--- src/rtl/timer_apb_regs.sv ---
// timer_apb_regs
// APB register and control block for one 8-bit timer counter. It decodes
// software accesses to the timer registers and drives the counter's control
// inputs. It also holds the clock prescaler and the interrupt logic.
//
// Optional feature macro: TIMER_IRQ_EN
//   When this macro is defined, the TIE register and the irq logic are built.
//   When it is not defined, TIE reads as 0x00, writes to TIE are ignored,
//   and irq is tied to 0.
//
// Ports
//   clk, rst                  : clock and synchronous active-high reset
//   psel/penable/pwrite       : APB control
//   paddr/pwdata [7:0]        : APB address and write data
//   prdata [7:0]              : read data, valid while pready is high
//   pready, pslverr           : transfer completion and error response
//   start_counter [7:0]       : TDR value presented to the counter
//   load                      : one-cycle load pulse (TCR.LOAD written as 1)
//   up_down, enable           : TCR.UP and TCR.EN
//   clk_ena                   : prescaled count strobe
//   clr_overflow/underflow    : one-cycle write-1-to-clear pulses
//   overflow, underflow       : counter flags
//   tcnt [7:0]                : live counter value
//   irq                       : registered level interrupt
//   dbg_state [1:0]           : APB FSM state (0 idle, 1 wait, 2 resp)
//
// Register map
//   0x00 TDR   RW
//   0x01 TCR   RW   [7] LOAD (write-only), [5] UP, [4] EN, [1:0] CKS
//   0x02 TSR   RO mirror of {UDF, OVF}; write 1 to clear
//   0x03 TCNT  RO; writes are ignored and give no error
//   0x04 TIE   RW   [1] UDIE, [0] OVIE
//   Any other address returns 0x00 with pslverr=1.
//
// Handshake: a transfer has exactly three cycles.
//   1. Setup: psel=1, penable=0. The FSM moves IDLE -> WAIT.
//   2. Wait: penable=1 and pready=0. The FSM moves WAIT -> RESP.
//      If psel drops here, the FSM returns to IDLE and nothing is committed.
//   3. Response: pready=1, with prdata and pslverr valid.
// A write is committed on the clock edge that ends the response cycle.
// The master holds the bus stable through the response cycle.
module timer_apb_regs #(
  parameter int PRESCALE_W = 4
) (
  input  logic       clk,
  input  logic       rst,
  input  logic       psel,
  input  logic       penable,
  input  logic       pwrite,
  input  logic [7:0] paddr,
  input  logic [7:0] pwdata,
  output logic [7:0] prdata,
  output logic       pready,
  output logic       pslverr,
  output logic [7:0] start_counter,
  output logic       load,
  output logic       up_down,
  output logic       enable,
  output logic       clk_ena,
  output logic       clr_overflow,
  output logic       clr_underflow,
  input  logic       overflow,
  input  logic       underflow,
  input  logic [7:0] tcnt,
  output logic       irq,
  output logic [1:0] dbg_state
);

  typedef enum logic [1:0] {
    ST_IDLE = 2'd0,
    ST_WAIT = 2'd1,
    ST_RESP = 2'd2
  } state_e;

  localparam logic [7:0] ADDR_TDR  = 8'h00;
  localparam logic [7:0] ADDR_TCR  = 8'h01;
  localparam logic [7:0] ADDR_TSR  = 8'h02;
  localparam logic [7:0] ADDR_TCNT = 8'h03;
  localparam logic [7:0] ADDR_TIE  = 8'h04;
  // Only UP, EN and CKS are stored. LOAD is a pulse and is never stored.
  localparam logic [7:0] TCR_MASK  = 8'h33;

  state_e                state_q, state_d;
  logic [7:0]            prdata_q, prdata_d;
  logic                  pready_q, pready_d;
  logic                  pslverr_q, pslverr_d;
  logic [7:0]            tdr_q, tdr_d;
  logic [7:0]            tcr_q, tcr_d;
  logic                  load_q, load_d;
  logic                  clr_ovf_q, clr_ovf_d;
  logic                  clr_udf_q, clr_udf_d;
  logic [PRESCALE_W-1:0] presc_q, presc_d;
  logic                  clk_ena_q, clk_ena_d;
  logic                  irq_q, irq_d;
`ifdef TIMER_IRQ_EN
  logic [7:0]            tie_q, tie_d;
`endif

  logic                  addr_ok;
  logic                  wr_commit;
  logic                  tcr_wr;
  logic [7:0]            rdata;
  logic [PRESCALE_W-1:0] cks_mask;

  // Address decode and read mux.
  always_comb begin
    addr_ok   = (paddr <= ADDR_TIE);
    wr_commit = (state_q == ST_RESP) && psel && pwrite && addr_ok;
    tcr_wr    = wr_commit && (paddr == ADDR_TCR);
    rdata     = 8'h00;
    case (paddr)
      ADDR_TDR:  rdata = tdr_q;
      ADDR_TCR:  rdata = tcr_q;
      ADDR_TSR:  rdata = {6'b0, underflow, overflow};
      ADDR_TCNT: rdata = tcnt;
      ADDR_TIE: begin
`ifdef TIMER_IRQ_EN
        rdata = tie_q;
`else
        rdata = 8'h00;
`endif
      end
      default:   rdata = 8'h00;
    endcase
  end

  // CKS=n selects the low n+1 prescaler bits, which gives division by 2^(n+1).
  always_comb begin
    cks_mask = '0;
    for (int i = 0; i < PRESCALE_W; i++) begin
      cks_mask[i] = (i <= int'(tcr_q[1:0]));
    end
  end

  always_comb begin
    state_d   = state_q;
    pready_d  = 1'b0;
    prdata_d  = 8'h00;
    pslverr_d = 1'b0;
    tdr_d     = tdr_q;
    tcr_d     = tcr_q;
    load_d    = 1'b0;
    clr_ovf_d = 1'b0;
    clr_udf_d = 1'b0;
`ifdef TIMER_IRQ_EN
    tie_d     = tie_q;
`endif

    case (state_q)
      ST_IDLE: if (psel && !penable) state_d = ST_WAIT;
      ST_WAIT: begin
        if (psel) begin
          // Register the response so that it appears together with pready.
          state_d   = ST_RESP;
          pready_d  = 1'b1;
          prdata_d  = rdata;
          pslverr_d = !addr_ok;
        end else begin
          state_d = ST_IDLE;
        end
      end
      ST_RESP: state_d = ST_IDLE;
      default: state_d = ST_IDLE;
    endcase

    if (wr_commit) begin
      case (paddr)
        ADDR_TDR: tdr_d = pwdata;
        ADDR_TCR: begin
          tcr_d  = pwdata & TCR_MASK;
          load_d = pwdata[7];
        end
        ADDR_TSR: begin
          clr_ovf_d = pwdata[0];
          clr_udf_d = pwdata[1];
        end
`ifdef TIMER_IRQ_EN
        ADDR_TIE: tie_d = pwdata & 8'h03;
`endif
        default: ;
      endcase
    end

    // The prescaler runs only while EN=1. Any TCR write restarts its phase.
    // The strobe is suppressed on the write edge, so a new setting takes
    // effect immediately.
    if (!tcr_q[4] || tcr_wr) begin
      presc_d = '0;
    end else begin
      presc_d = presc_q + {{(PRESCALE_W-1){1'b0}}, 1'b1};
    end
    clk_ena_d = tcr_q[4] && !tcr_wr && ((presc_q & cks_mask) == cks_mask);

`ifdef TIMER_IRQ_EN
    irq_d = (overflow & tie_q[0]) | (underflow & tie_q[1]);
`else
    irq_d = 1'b0;
`endif
  end

  always_ff @(posedge clk) begin
    if (rst) begin
      state_q   <= ST_IDLE;
      prdata_q  <= 8'h00;
      pready_q  <= 1'b0;
      pslverr_q <= 1'b0;
      tdr_q     <= 8'h00;
      tcr_q     <= 8'h00;
      load_q    <= 1'b0;
      clr_ovf_q <= 1'b0;
      clr_udf_q <= 1'b0;
      presc_q   <= '0;
      clk_ena_q <= 1'b0;
      irq_q     <= 1'b0;
`ifdef TIMER_IRQ_EN
      tie_q     <= 8'h00;
`endif
    end else begin
      state_q   <= state_d;
      prdata_q  <= prdata_d;
      pready_q  <= pready_d;
      pslverr_q <= pslverr_d;
      tdr_q     <= tdr_d;
      tcr_q     <= tcr_d;
      load_q    <= load_d;
      clr_ovf_q <= clr_ovf_d;
      clr_udf_q <= clr_udf_d;
      presc_q   <= presc_d;
      clk_ena_q <= clk_ena_d;
      irq_q     <= irq_d;
`ifdef TIMER_IRQ_EN
      tie_q     <= tie_d;
`endif
    end
  end

  assign prdata        = prdata_q;
  assign pready        = pready_q;
  assign pslverr       = pslverr_q;
  assign start_counter = tdr_q;
  assign load          = load_q;
  assign up_down       = tcr_q[5];
  assign enable        = tcr_q[4];
  assign clk_ena       = clk_ena_q;
  assign clr_overflow  = clr_ovf_q;
  assign clr_underflow = clr_udf_q;
  assign irq           = irq_q;
  assign dbg_state     = state_q;

endmodule

--- config.mk ---
export PLATFORM = ihp-sg13g2
export DESIGN_NAME = timer_apb_regs
export DESIGN_NICKNAME = d
export VERILOG_FILES = /design/src/rtl/timer_apb_regs.sv
export SDC_FILE = /design/constraint.sdc
export NUM_CORES = 1
export LEC_CHECK = 0
export ABC_AREA = 0
export BUFFER_PORTS_ARGS = -buffer_cell sg13g2_buf_4
export CAP_MARGIN = 10
export CELL_PAD_IN_SITES_DETAIL_PLACEMENT = 2
export CELL_PAD_IN_SITES_GLOBAL_PLACEMENT = 2
export CORE_UTILIZATION = 35
export CTS_CLUSTER_SIZE = 5
export DETAILED_ROUTE_END_ITERATION = 8
export PLACE_DENSITY_LB_ADDON = 0.1
export SLEW_MARGIN = 25
export SYNTH_ARGS = -nofsm -noshare
export SYNTH_HDL_FRONTEND = slang
export SYNTH_SLANG_ARGS = --single-unit
--- constraint.sdc ---
create_clock -name clk -period 2.3 [get_ports clk]
set_input_delay 0.46 -clock clk [delete_from_list [all_inputs] [get_ports clk]]
set_output_delay 0.46 -clock clk [all_outputs]
set_load 0.05 [all_outputs]
* Yosys cells after proc, flatten, opt, wreduce, memory -nomap -nowiden *
Index checks and enable logic that the tools add are counted.

word-level totals
  flip-flop bits (word level) = 32
  logic and storage cells = 55
  output and inout port bits = 27

operators by class
  mux-type cells = 5
  order comparisons = 4
  bitwise operators = 6
  equal/unequal tests = 7
  add/subtract/negate cells = 1
  reductions and logical operators = 21

operators with widths
  cell                                                                               count
  8-bit case mux with 4 select lines                                                 1
  8-bit by 2-bit equality test with 1-bit output (second input constant)             2
  3-bit OR reduction                                                                 3
  8-bit by 1-bit equality test with 1-bit output (second input constant)             1
  8-bit by 3-bit less-or-equal comparator with 1-bit output (second input constant)  1
  8-bit zero test                                                                    1
  1-bit logical AND                                                                  7
  1-bit inverter                                                                     5
  4-bit by 1-bit adder with 4-bit output (second input constant)                     1
  4-bit AND                                                                          1
  4-bit equality test                                                                1
  2-bit less-or-equal comparator (first input constant)                              2
  1-bit zero test                                                                    4
  2-bit 2-to-1 mux                                                                   2
  2-bit case mux with 2 select lines                                                 1
  2-bit AND reduction                                                                2
  2-bit OR reduction                                                                 2
  2-bit by 1-bit equality test with 1-bit output (second input constant)             1
  2-bit equality test (second input constant)                                        1
  1-bit by 2-bit less-or-equal comparator with 1-bit output (first input constant)   1
  2-bit zero test                                                                    1
  2-bit inequality test (second input constant)                                      1
  1-bit logical OR                                                                   1
  1-bit 2-to-1 mux                                                                   1

* Longest topological paths before layout *
Gate-level depths: netlist (run 1).

  word-level depth = 8
  gate-level depth with buffers = 5
  gate-level depth less buffers = 4

* Worst setup path after synthesis (run 1) *
Ideal clock, no wire load.

  kind = input to register
  start point = in paddr[6]
  end point = reg tcr_q[0]
  cell stages on the path = 5
  required time = 2178 ps
  arrival = 1196 ps
  setup time = 122 ps
  path buffers = 1
  slack = 982 ps
  cells stage by stage = nor4_2 nand4_1 buf_4 nor2_2 mux2_1

on the way
  longest elaborated chain between the ends = 3
  elaborated cells between the ends (all ways) = 4
  classes of those cells = 1 x order compare; 1 x eq/ne; 2 x reduce/logical

ends and longest elaborated chain
  what                                                       line  source
  start: declaration                                         50    input logic [7:0] paddr,
  8-bit by 3-bit less-or-equal comparator with 1-bit output  107   addr_ok = (paddr <= ADDR_TIE);
  1-bit logical AND                                          108   wr_commit = (state_q == ST_RESP) && psel && pwrite && addr_ok;
  2-bit AND reduction (no source line) *                     -
  end signal: assignment                                     224   tcr_q <= tcr_d;
  end: declaration                                           88    logic [7:0] tcr_q, tcr_d;

Mark *: on every way between the ends. The rest lies on a longest branch, timed or not.
A chain may end at the register's enable or synchronous reset.

* Worst setup path in the final report (run 1) *
  start point = in paddr[6]
  end point = reg presc_q[3]

on the way
  longest elaborated chain between the ends = 5
  elaborated cells between the ends (all ways) = 6
  classes of those cells = 1 x order compare; 1 x eq/ne; 4 x reduce/logical

ends and longest elaborated chain
  what                                                       line  source
  8-bit by 3-bit less-or-equal comparator with 1-bit output  107
  1-bit logical AND                                          108
  1-bit logical AND *                                        109   tcr_wr = wr_commit && (paddr == ADDR_TCR);
  1-bit logical OR *                                         187   if (!tcr_q[4] || tcr_wr) begin
  2-bit OR reduction (no source line) *                      -
  end signal: assignment                                     228   presc_q <= presc_d;
  end: declaration                                           92    logic [PRESCALE_W-1:0] presc_q, presc_d;

Marks and branches as above.

==> results.txt, run 1 <==
PwrDens -> 285 mW/mm2
Hold Violations, Final -> 0
Placement Setup Slack -> 0.560 ns
Peak VDD IR -> 1.87 mV
Max-slew violations -> 0
Area grow syn2layout -> 42.0%
Metal4 Usage GRT -> 0%
Vias -> 1235
Critical path required time -> 2.38 ns
Slew margin rel. -> 85.0%
Area taken by multi-input logic gates -> 996 um2
CTS hold repair buffers -> 0
Crit Path Class -> in2reg
Crit-path slowest cell -> o21ai_1
Drt drc -> 0
Proportion of layout cells with a drive suffix above 1 -> 29.1%
# fillers -> 466
Io pins -> 58
Slack of the critical path -> 0.756 ns
Clk pin slew, worst setup/hold paths -> 0.04 ns
Final #Nets -> 270
WL Metal4 -> 20 um
I/O Buffers -> 56
Chip height -> 123 um
CTS tree -> built
Status -> complete, no violations
Initial drt markers -> 32
Clock skew -> 0.00609 ns
Setup violators final -> 0
Worst-skew pair later-pin latency -> 0.22 ns
Core Area -> 0.00726 mm2
# H-tree levels -> 3
Initial antenna violation count -> 0
FMAX -> 648 MHz
Largest net degree at the start of global routing -> 9
Maxcap violations -> 0
Diodes inserted -> 0
Die W -> 123 um
WL final -> 6360 um
Minimum clock period -> 1.54 ns
Register area -> 0.00157 mm2
Site row count -> 22
Clock Root Buffer -> buf_4
Yosys warns -> 1
Family with the most delay on the worst path -> simple AND/OR/NAND/NOR gates
Leak -> 0.232 uW
Synth cell types -> 28
CTS Buf Count -> 9
Slowest stage delay, CP -> 0.39 ns
Initial Util -> 37.1%
Gpl congestion -> 0.497
Primary FF master, synth -> dfrbpq_1
Sequential fraction of the synthesis area -> 58.2%
Critical Path AT -> 1.63 ns
RSZ-0062 raised after global routing -> no
Crit-path cells -> buf_4 -> nor4_2 -> nand4_1 -> o21ai_1 -> nor2_1
HP Class -> reg2reg
Post-CTS Setup Inserts -> 0
Grt Metal2 use -> 15.6%
Vias/cell -> 5.21
Worst-margin pin slew -> 0.375 ns
WL Metal3 -> 2750 um
CP max FO -> 6
Post-route ant nets -> 0
Vias in the first global route -> 1419
Syn Area/Cell -> 18.6 um2
Crit share post-route -> 67.1%
Gr usage total -> 6.04%
Max-fanout violation count -> 0
GR Overflow Total -> 0
Pre-antenna DRT Iters -> 4
Clock Sinks -> 32
Clk buf depth -> 2
Crit. End Element -> register
Cell area after synthesis -> 0.00269 mm2
Tapcells -> 0
Avg WL per Cell -> 26.8 um
First-pass GRT wire length -> 9760 um
Area of the die -> 0.0151 mm2
Busiest grt layer -> Metal2
Hpwl dp -> 5280 um
GR Util Metal3 -> 9.33%
Gate Count Post-Synth -> 145
Synth Register Bits -> 32
CP Buf/Inv Count -> 1
Metal2 WL -> 3580 um
Cts repair resizes -> 0
Startpoint Class -> primary input
Setup TNS -> 0 ns
## path summary, 6_finish.rpt
path,startpoint,to,slack (ns),depth (start not counted)
min,presc_q[0],presc_q[0],0.33,1
min reg2reg,presc_q[0],presc_q[0],0.33,1
max reg2reg,dbg_state[1],presc_q[3],0.99,4
max,paddr[6],presc_q[3],0.76,5
## flip-flops by register name, indices dropped and copies added, names as in the netlist
name	count
start_counter	8
dbg_state	2
load	1
pslverr	1
prdata	8
clk_ena	1
presc_q	4
clr_underflow	1
pready	1
clr_overflow	1
tcr_q	4
## where the power goes
part / total [uW] / internal (uW) / switching, uW
registers: 755 / 754 / 0.807
logic: 70.2 / 36.7 / 33.5
clock network: 266 / 143 / 123
total: 1090 / 933 / 157
## kinds of logic (layout without fill, tap and decap cells)
| family | count (synthesis) | after routing | synth area share, % |
|---|---|---|---|
| simple gates | 58 | 58 | 19.7 |
| mux | 7 | 7 | 6.20 |
| xor+xnor | 3 | 3 | 1.62 |
| flops | 32 | 32 | 58.2 |
| compound gates | 27 | 27 | 9.49 |
| other cells | 2 | 33 | 0.539 |
| buf+inv | 16 | 77 | 4.31 |
## layer usage
layer | up-vias | part of all wire, %
Metal5 | - | 0
Metal4 | 0 | 0.31
Metal1 | 679 | -
Metal3 | 8 | 43
Metal2 | 548 | 56
## cell usage after synthesis, drive strengths merged (2+ instances only)
cell type,instances,area (um2)
a21oi,10,90.7
a22oi,6,65.1
and2,5,45.4
buf,10,83.5
dfrbpq,32,1570
inv,6,32.7
mux2,5,90.7
mux4,2,76.2
nand2,4,32.7
nand2b,2,18.1
nand3,10,90.7
nand4,2,21.8
nor2,14,105
nor2b,11,99.8
nor3,2,18.1
nor4,5,65.3
o21ai,11,99.8
or2,2,18.1
xor2,2,29.0
## final cells by class
type	instances	share of cell area, %
flip-flops and latches	32	41.0
inverters	6	0.854
clock buffers	9	3.42
repair buffers	62	22.4
tie cells	33	6.26
multi-input cells	95	26.0
## placed cells by master (no fill, tap or decap)
| master | count |
|---|---|
| mux2_1 | 5 |
| tiehi | 32 |
| or2_1 | 2 |
| xnor2_1 | 1 |
| nand3_1 | 10 |
| buf_2 | 1 |
| a21oi_1 | 10 |
| and2_1 | 5 |
| and4_1 | 1 |
| dfrbpq_1 | 32 |
| o21ai_1 | 11 |
| nor2b_1 | 11 |
| inv_1 | 6 |
| nor3_1 | 2 |
| nor4_1 | 4 |
| a22oi_1 | 6 |
| nor2_1 | 13 |
| buf_4 | 65 |
| nor2_2 | 1 |
| xor2_1 | 2 |
| nand2_1 | 3 |
| tielo | 1 |
| nand4_1 | 2 |
| nor4_2 | 1 |
| nand2_2 | 1 |
| nand2b_1 | 2 |
| buf_1 | 5 |
| mux4_1 | 2 |
## per-stage QoR
stage | power, uW | std cells | util, % | area, um2 | hold slack (ns)
after detailed placement | 832 | 228 | 50.8 | 3690 | 0.319
after global routing | 1130 | 237 | 52.6 | 3820 | 0.349
final | 1090 | 237 | 52.6 | 3820 | 0.326
after global placement | 829 | 228 | 50.8 | 3690 | 0.301
after CTS | 1100 | 237 | 52.6 | 3820 | 0.333
after floorplan | 794 | 176 | - | 2920 | 0.283
No activity file was read; power rests on OpenSTA's default activity.
==> inputs of run 2 (changes only) <==
--- a/config.mk
+++ b/config.mk
@@ -10,7 +10,7 @@
 export CAP_MARGIN = 10
 export CELL_PAD_IN_SITES_DETAIL_PLACEMENT = 2
 export CELL_PAD_IN_SITES_GLOBAL_PLACEMENT = 2
-export CORE_UTILIZATION = 35
+export CORE_UTILIZATION = 32
 export CTS_CLUSTER_SIZE = 5
 export DETAILED_ROUTE_END_ITERATION = 8
 export PLACE_DENSITY_LB_ADDON = 0.1
==> constraint.sdc (replaced) <==
create_clock -name clk -period 1.6 [get_ports clk]
set_input_delay 0.32 -clock clk [delete_from_list [all_inputs] [get_ports clk]]
set_output_delay 0.32 -clock clk [all_outputs]
set_load 0.05 [all_outputs]
==> run 2 against run 1 <==
Compared with the run above: hold slack lost 0.096 ns; critical path depth is the same; count of clock-buffer cells in the layout is the same; total power grew 45%; clock skew grew 0.00066 ns; design area grew 0.19%; via count grew 2.3%; sequential share of layout area shrank 0.078 points; sequential power grew 43%; core utilization shrank 4.3 points; first-iteration DRC count grew 72%; critical path type unchanged.
==> results.txt, run 2 (synthesis gave the netlist of run 1 again) <==
Max-fanout violation count -> 0
Worst-skew pair later-pin latency -> 0.22 ns
Final #Nets -> 271
Final instance area -> 0.00383 mm2
Gr usage total -> 6.00%
Cts repair resizes -> 0
Status -> complete, no violations
Tapcells -> 0
Area of the die -> 0.0161 mm2
R2R Path Start -> dbg_state[1]
Clk pin slew, worst setup/hold paths -> 0.04 ns
Slew margin rel. -> 86.8%
FMAX -> 753 MHz
Initial Util -> 34.0%
Clk buf depth -> 2
Core Area -> 0.00793 mm2
Critical path required time -> 1.69 ns
Io pins -> 58
Worst setup path start -> paddr[6]
Final Instance Count excl. Fillers -> 238
Clock skew -> 0.00675 ns
Diodes inserted -> 0
Clock Root Buffer -> buf_4
Drt drc -> 0
Site row count -> 23
First-pass GRT wire length -> 10200 um
Crit share post-route -> 82.9%
Worst Hold Launch -> penable
Hold Violations, Final -> 0
CTS hold repair buffers -> 0
Crit. End Element -> register
Maxcap violations -> 0
Post-CTS Setup Inserts -> 0
Crit-path slowest cell -> o21ai_1
Max-slew violations -> 0
Area grow syn2layout -> 42.2%
Critical Path AT -> 1.42 ns
Pre-antenna DRT Iters -> 4
Proportion of layout cells with a drive suffix above 1 -> 29.0%
Vias -> 1263
Setup violators final -> 0
Inst Count DP -> 229
Commonest non-fill, non-tap cell in the layout -> buf_4
Reg-to-reg setup timing slack -> 0.35 ns
Clock Sinks -> 32
Gpl congestion -> 0.478
Post-route ant nets -> 0
Initial antenna violation count -> 0
Initial drt markers -> 55
Avg WL per Cell -> 27.9 um
Startpoint Class -> primary input
Minimum clock period -> 1.33 ns
Hpwl dp -> 5500 um
Crit-path cells -> buf_4 -> nor4_2 -> nand4_1 -> o21ai_1 -> nor4_1
# H-tree levels -> 3
I/O Buffers -> 56
WL final -> 6650 um
Chip height -> 127 um
Vias in the first global route -> 1455
Pwr Total -> 1590 uW
RSZ-0062 raised after global routing -> no
Vias/cell -> 5.31
CP max FO -> 6
Leak -> 0.272 uW
# fillers -> 519
Setup TNS -> 0 ns
GR Overflow Total -> 0
CTS tree -> built
Cell area after placement -> 0.00370 mm2
Worst Hold Path EP -> dbg_state[0]
Slowest stage delay, CP -> 0.37 ns
HP Class -> in2reg
Reg2Reg Capture Point -> clk_ena
CTS Buf Count -> 9
Crit Path Class -> in2reg
Worst Hold Depth -> 2
Peak VDD IR -> 5.04 mV
Count of cells along the worst register-to-register path -> 4
PwrDens -> 414 mW/mm2
Largest net degree at the start of global routing -> 9
Worst-margin pin slew -> 0.330 ns
Most frequent cells in the layout -> 65 x buf_4, 32 x dfrbpq_1, 32 x tiehi
Fin util -> 48.3%
Die W -> 127 um
[run 2: changes by cell type in the layout (fill, tap and decap cells not counted)]
cell   change
buf_1      +1
[run 2: worst max path at each step]
stage | end | slack [ns] | cells past startpoint
finish | clk_ena | 0.27 | 5
global route | clk_ena | 0.19 | 5
CTS | clk_ena | 0.28 | 5
detailed placement | clk_ena | 0.04 | 5
global placement | clk_ena | 0.1 | 5
floorplan | tcr_q[0] | 0.42 | 5
[run 2: area by class of cell]
| type | instances | area [um2] | area share (%) |
|---|---|---|---|
| sequential | 32 | 1570 | 40.9 |
| multi-input combinational | 95 | 996 | 26.0 |
| timing repair buffer | 63 | 865 | 22.6 |
| tie | 33 | 240 | 6.25 |
| clock buffer | 9 | 131 | 3.41 |
| inverter | 6 | 32.7 | 0.852 |
[run 2: report_power, final]
part	switching (uW)	total [uW]	internal [uW]
Sequential	1.18	1080	1080
Combinational	49.2	102	53.0
Clock	194	400	205
[run 2: critical path, delay by kind of cell]
| kind | cells | cell delay (ns) |
|---|---|---|
| AOI/OAI and AO/OA | 1 | 0.37 |
| buffers and inverters | 1 | 0.06 |
| and+or+nand+nor | 3 | 0.67 |
[run 2: through the flow]
| step | hold slack (ns) | worst slack [ns] |
|---|---|---|
| 2_1_floorplan | 0.283 | 0.422 |
| 3_3_place_gp | 0.306 | 0.0995 |
| 3_5_place_dp | 0.314 | 0.0448 |
| 4_1_cts | 0.229 | 0.276 |
| 5_1_grt | 0.212 | 0.188 |
| 6_report | 0.230 | 0.273 |
[run 2: routing by layer]
layer	routed length (um)	share of wire (%)	track usage, %
Metal2	3840	58	15.9
Metal3	2790	42	8.95
Metal5	0	0	0
Metal4	23	0.35	0
==> inputs of run 3 (changes only) <==
==> constraint.sdc (replaced) <==
create_clock -name clk -period 1.28 [get_ports clk]
set_input_delay 0.256 -clock clk [delete_from_list [all_inputs] [get_ports clk]]
set_output_delay 0.256 -clock clk [all_outputs]
set_load 0.05 [all_outputs]
==> run 3 against run 2 <==
Compared with the run above: core utilization grew 0.39 points; sequential share of layout area shrank 0.33 points; register-to-register slack lost 0.19 ns; combinational power grew 25%; global-route usage grew 0.23 points; sequential cell count is the same; final cell count grew 1.7%; critical path depth grew 1; die area is the same; total power grew 24%; count of clock-buffer cells in the layout is the same; non-clock buffer count grew 4; critical endpoint is now start_counter[5].
==> results.txt, run 3 (synthesis gave the netlist of run 1 again) <==
Hold Violations, Final -> 0
Clk buf depth -> 2
WL final -> 6580 um
Grt Metal2 use -> 16.6%
Worst-skew pair later-pin latency -> 0.23 ns
Crit Path Class -> reg2reg
Startpoint Class -> register
Most frequent cells in the layout -> 65 x buf_4, 32 x dfrbpq_1, 32 x tiehi
Area grow syn2layout -> 43.4%
Worst-margin pin slew -> 0.220 ns
Proportion of layout cells with a drive suffix above 1 -> 28.9%
Area of the die -> 0.0161 mm2
Critical path required time -> 1.38 ns
Combinational Power Share -> 6.5%
Pwr Total -> 1970 uW
Post-route ant nets -> 0
Tapcells -> 0
# H-tree levels -> 3
Core Area -> 0.00793 mm2
First-pass GRT wire length -> 10500 um
Worst Hold Depth -> 2
Clock skew -> 0.00509 ns
Vias/cell -> 5.24
Chip height -> 127 um
Max-slew violations -> 0
HP Class -> in2reg
Worst setup path start -> dbg_state[1]
Clock Sinks -> 32
Diodes inserted -> 0
CP max FO -> 7
Slew margin rel. -> 91.2%
Minimum clock period -> 1.12 ns
Max-fanout violation count -> 0
Seq pwr share -> 68.8%
Hpwl dp -> 5480 um
Site row count -> 23
R2R Path Start -> dbg_state[1]
Pint -> 1680 uW
Vias -> 1267
GR Overflow Total -> 0
Fin util -> 48.7%
Reg2Reg Capture Point -> start_counter[5]
Clock Root Buffer -> buf_4
Setup violators final -> 0
Initial drt markers -> 72
Worst Hold Path EP -> dbg_state[0]
FMAX -> 894 MHz
Vias in the first global route -> 1508
Gr usage total -> 6.23%
Drt drc -> 0
Die W -> 127 um
Maxcap violations -> 0
Count of cells along the worst register-to-register path -> 6
Largest net degree at the start of global routing -> 9
Metal4 Usage GRT -> 0.297%
RSZ-0062 raised after global routing -> no
Setup TNS -> 0 ns
Crit. End Element -> register
Worst Hold Launch -> penable
Switch share -> 14.9%
CTS Buf Count -> 9
Crit share post-route -> 87.4%
Clock power frac -> 24.8%
Busiest grt layer -> Metal2
I/O Buffers -> 56
Initial antenna violation count -> 0
PwrDens -> 510 mW/mm2
Leak -> 0.269 uW
Reg-to-reg setup timing slack -> 0.16 ns
Cts repair resizes -> 0
Pre-antenna DRT Iters -> 4
Critical Path AT -> 1.22 ns
Commonest non-fill, non-tap cell in the layout -> buf_4
Status -> complete, no violations
Peak VDD IR -> 3.04 mV
Io pins -> 58
Initial Util -> 34.0%
Avg WL per Cell -> 27.2 um
Clk pin slew, worst setup/hold paths -> 0.04 ns
Psw -> 294 uW
GR Util Metal3 -> 8.98%
Final #Nets -> 275
CTS tree -> built
Gpl congestion -> 0.484
run 3: cell count changes in the layout (fill, tap and decap cells not counted):
| cell | previous run | this run |
|---|---|---|
| buf_1 | 6 | 9 |
| buf_2 | 1 | 2 |
run 3: final cells by class:
type | instances | area, um2
timing repair buffer | 67 | 896
sequential | 32 | 1570
clock buffer | 9 | 131
inverter | 6 | 32.7
tie | 33 | 240
fill | 516 | 4070
multi-input combinational | 95 | 996
run 3: timing repair:
item | CTS | global route
endpoints found under the setup margin | 0 | 3
hold buffers | 0 | 0
setup buffers | 0 | 1
run 3: routing by layer:
| metal | wire length (um) | vias to the layer above |
|---|---|---|
| Metal2 | 3710 | 563 |
| Metal4 | 104 | 0 |
| Metal5 | 0 | - |
| Metal1 | - | 690 |
| Metal3 | 2760 | 14 |
run 3: worst max path at each step:
stage | endpoint | cells past startpoint
detailed placement | clk_ena | 6
global route | start_counter[7] | 6
floorplan | tcr_q[0] | 5
CTS | tcr_q[4] | 5
finish | start_counter[5] | 6
global placement | clk_ena | 6
run 3: per-stage QoR:
step | setup slack, ns | cell area [um2] | hold slack (ns) | instances
4_1_cts | 0.136 | 3850 | 0.154 | 241
5_1_grt | 0.0417 | 3860 | 0.139 | 242
6_report | 0.161 | 3860 | 0.159 | 242
2_1_floorplan | 0.137 | 2920 | 0.283 | 176
3_3_place_gp | 0.0625 | 3720 | 0.301 | 232
3_5_place_dp | 0.00174 | 3720 | 0.318 | 232
run 3: critical path, stage by stage (launching register included):
cell      delay [ns]
dfrbpq_1        0.21
nor2b_1         0.14
nand4_1         0.12
buf_1           0.14
buf_1           0.17
o21ai_1         0.13
a21oi_1         0.09
run 3: power groups by stage:
stage | clock (uW) | sequential (uW) | combinational, uW
floorplan | 0 | 1370 | 52.8
global placement | 0 | 1370 | 122
detailed placement | 0 | 1370 | 126
CTS | 508 | 1350 | 126
global route | 555 | 1350 | 140
finish | 489 | 1360 | 127
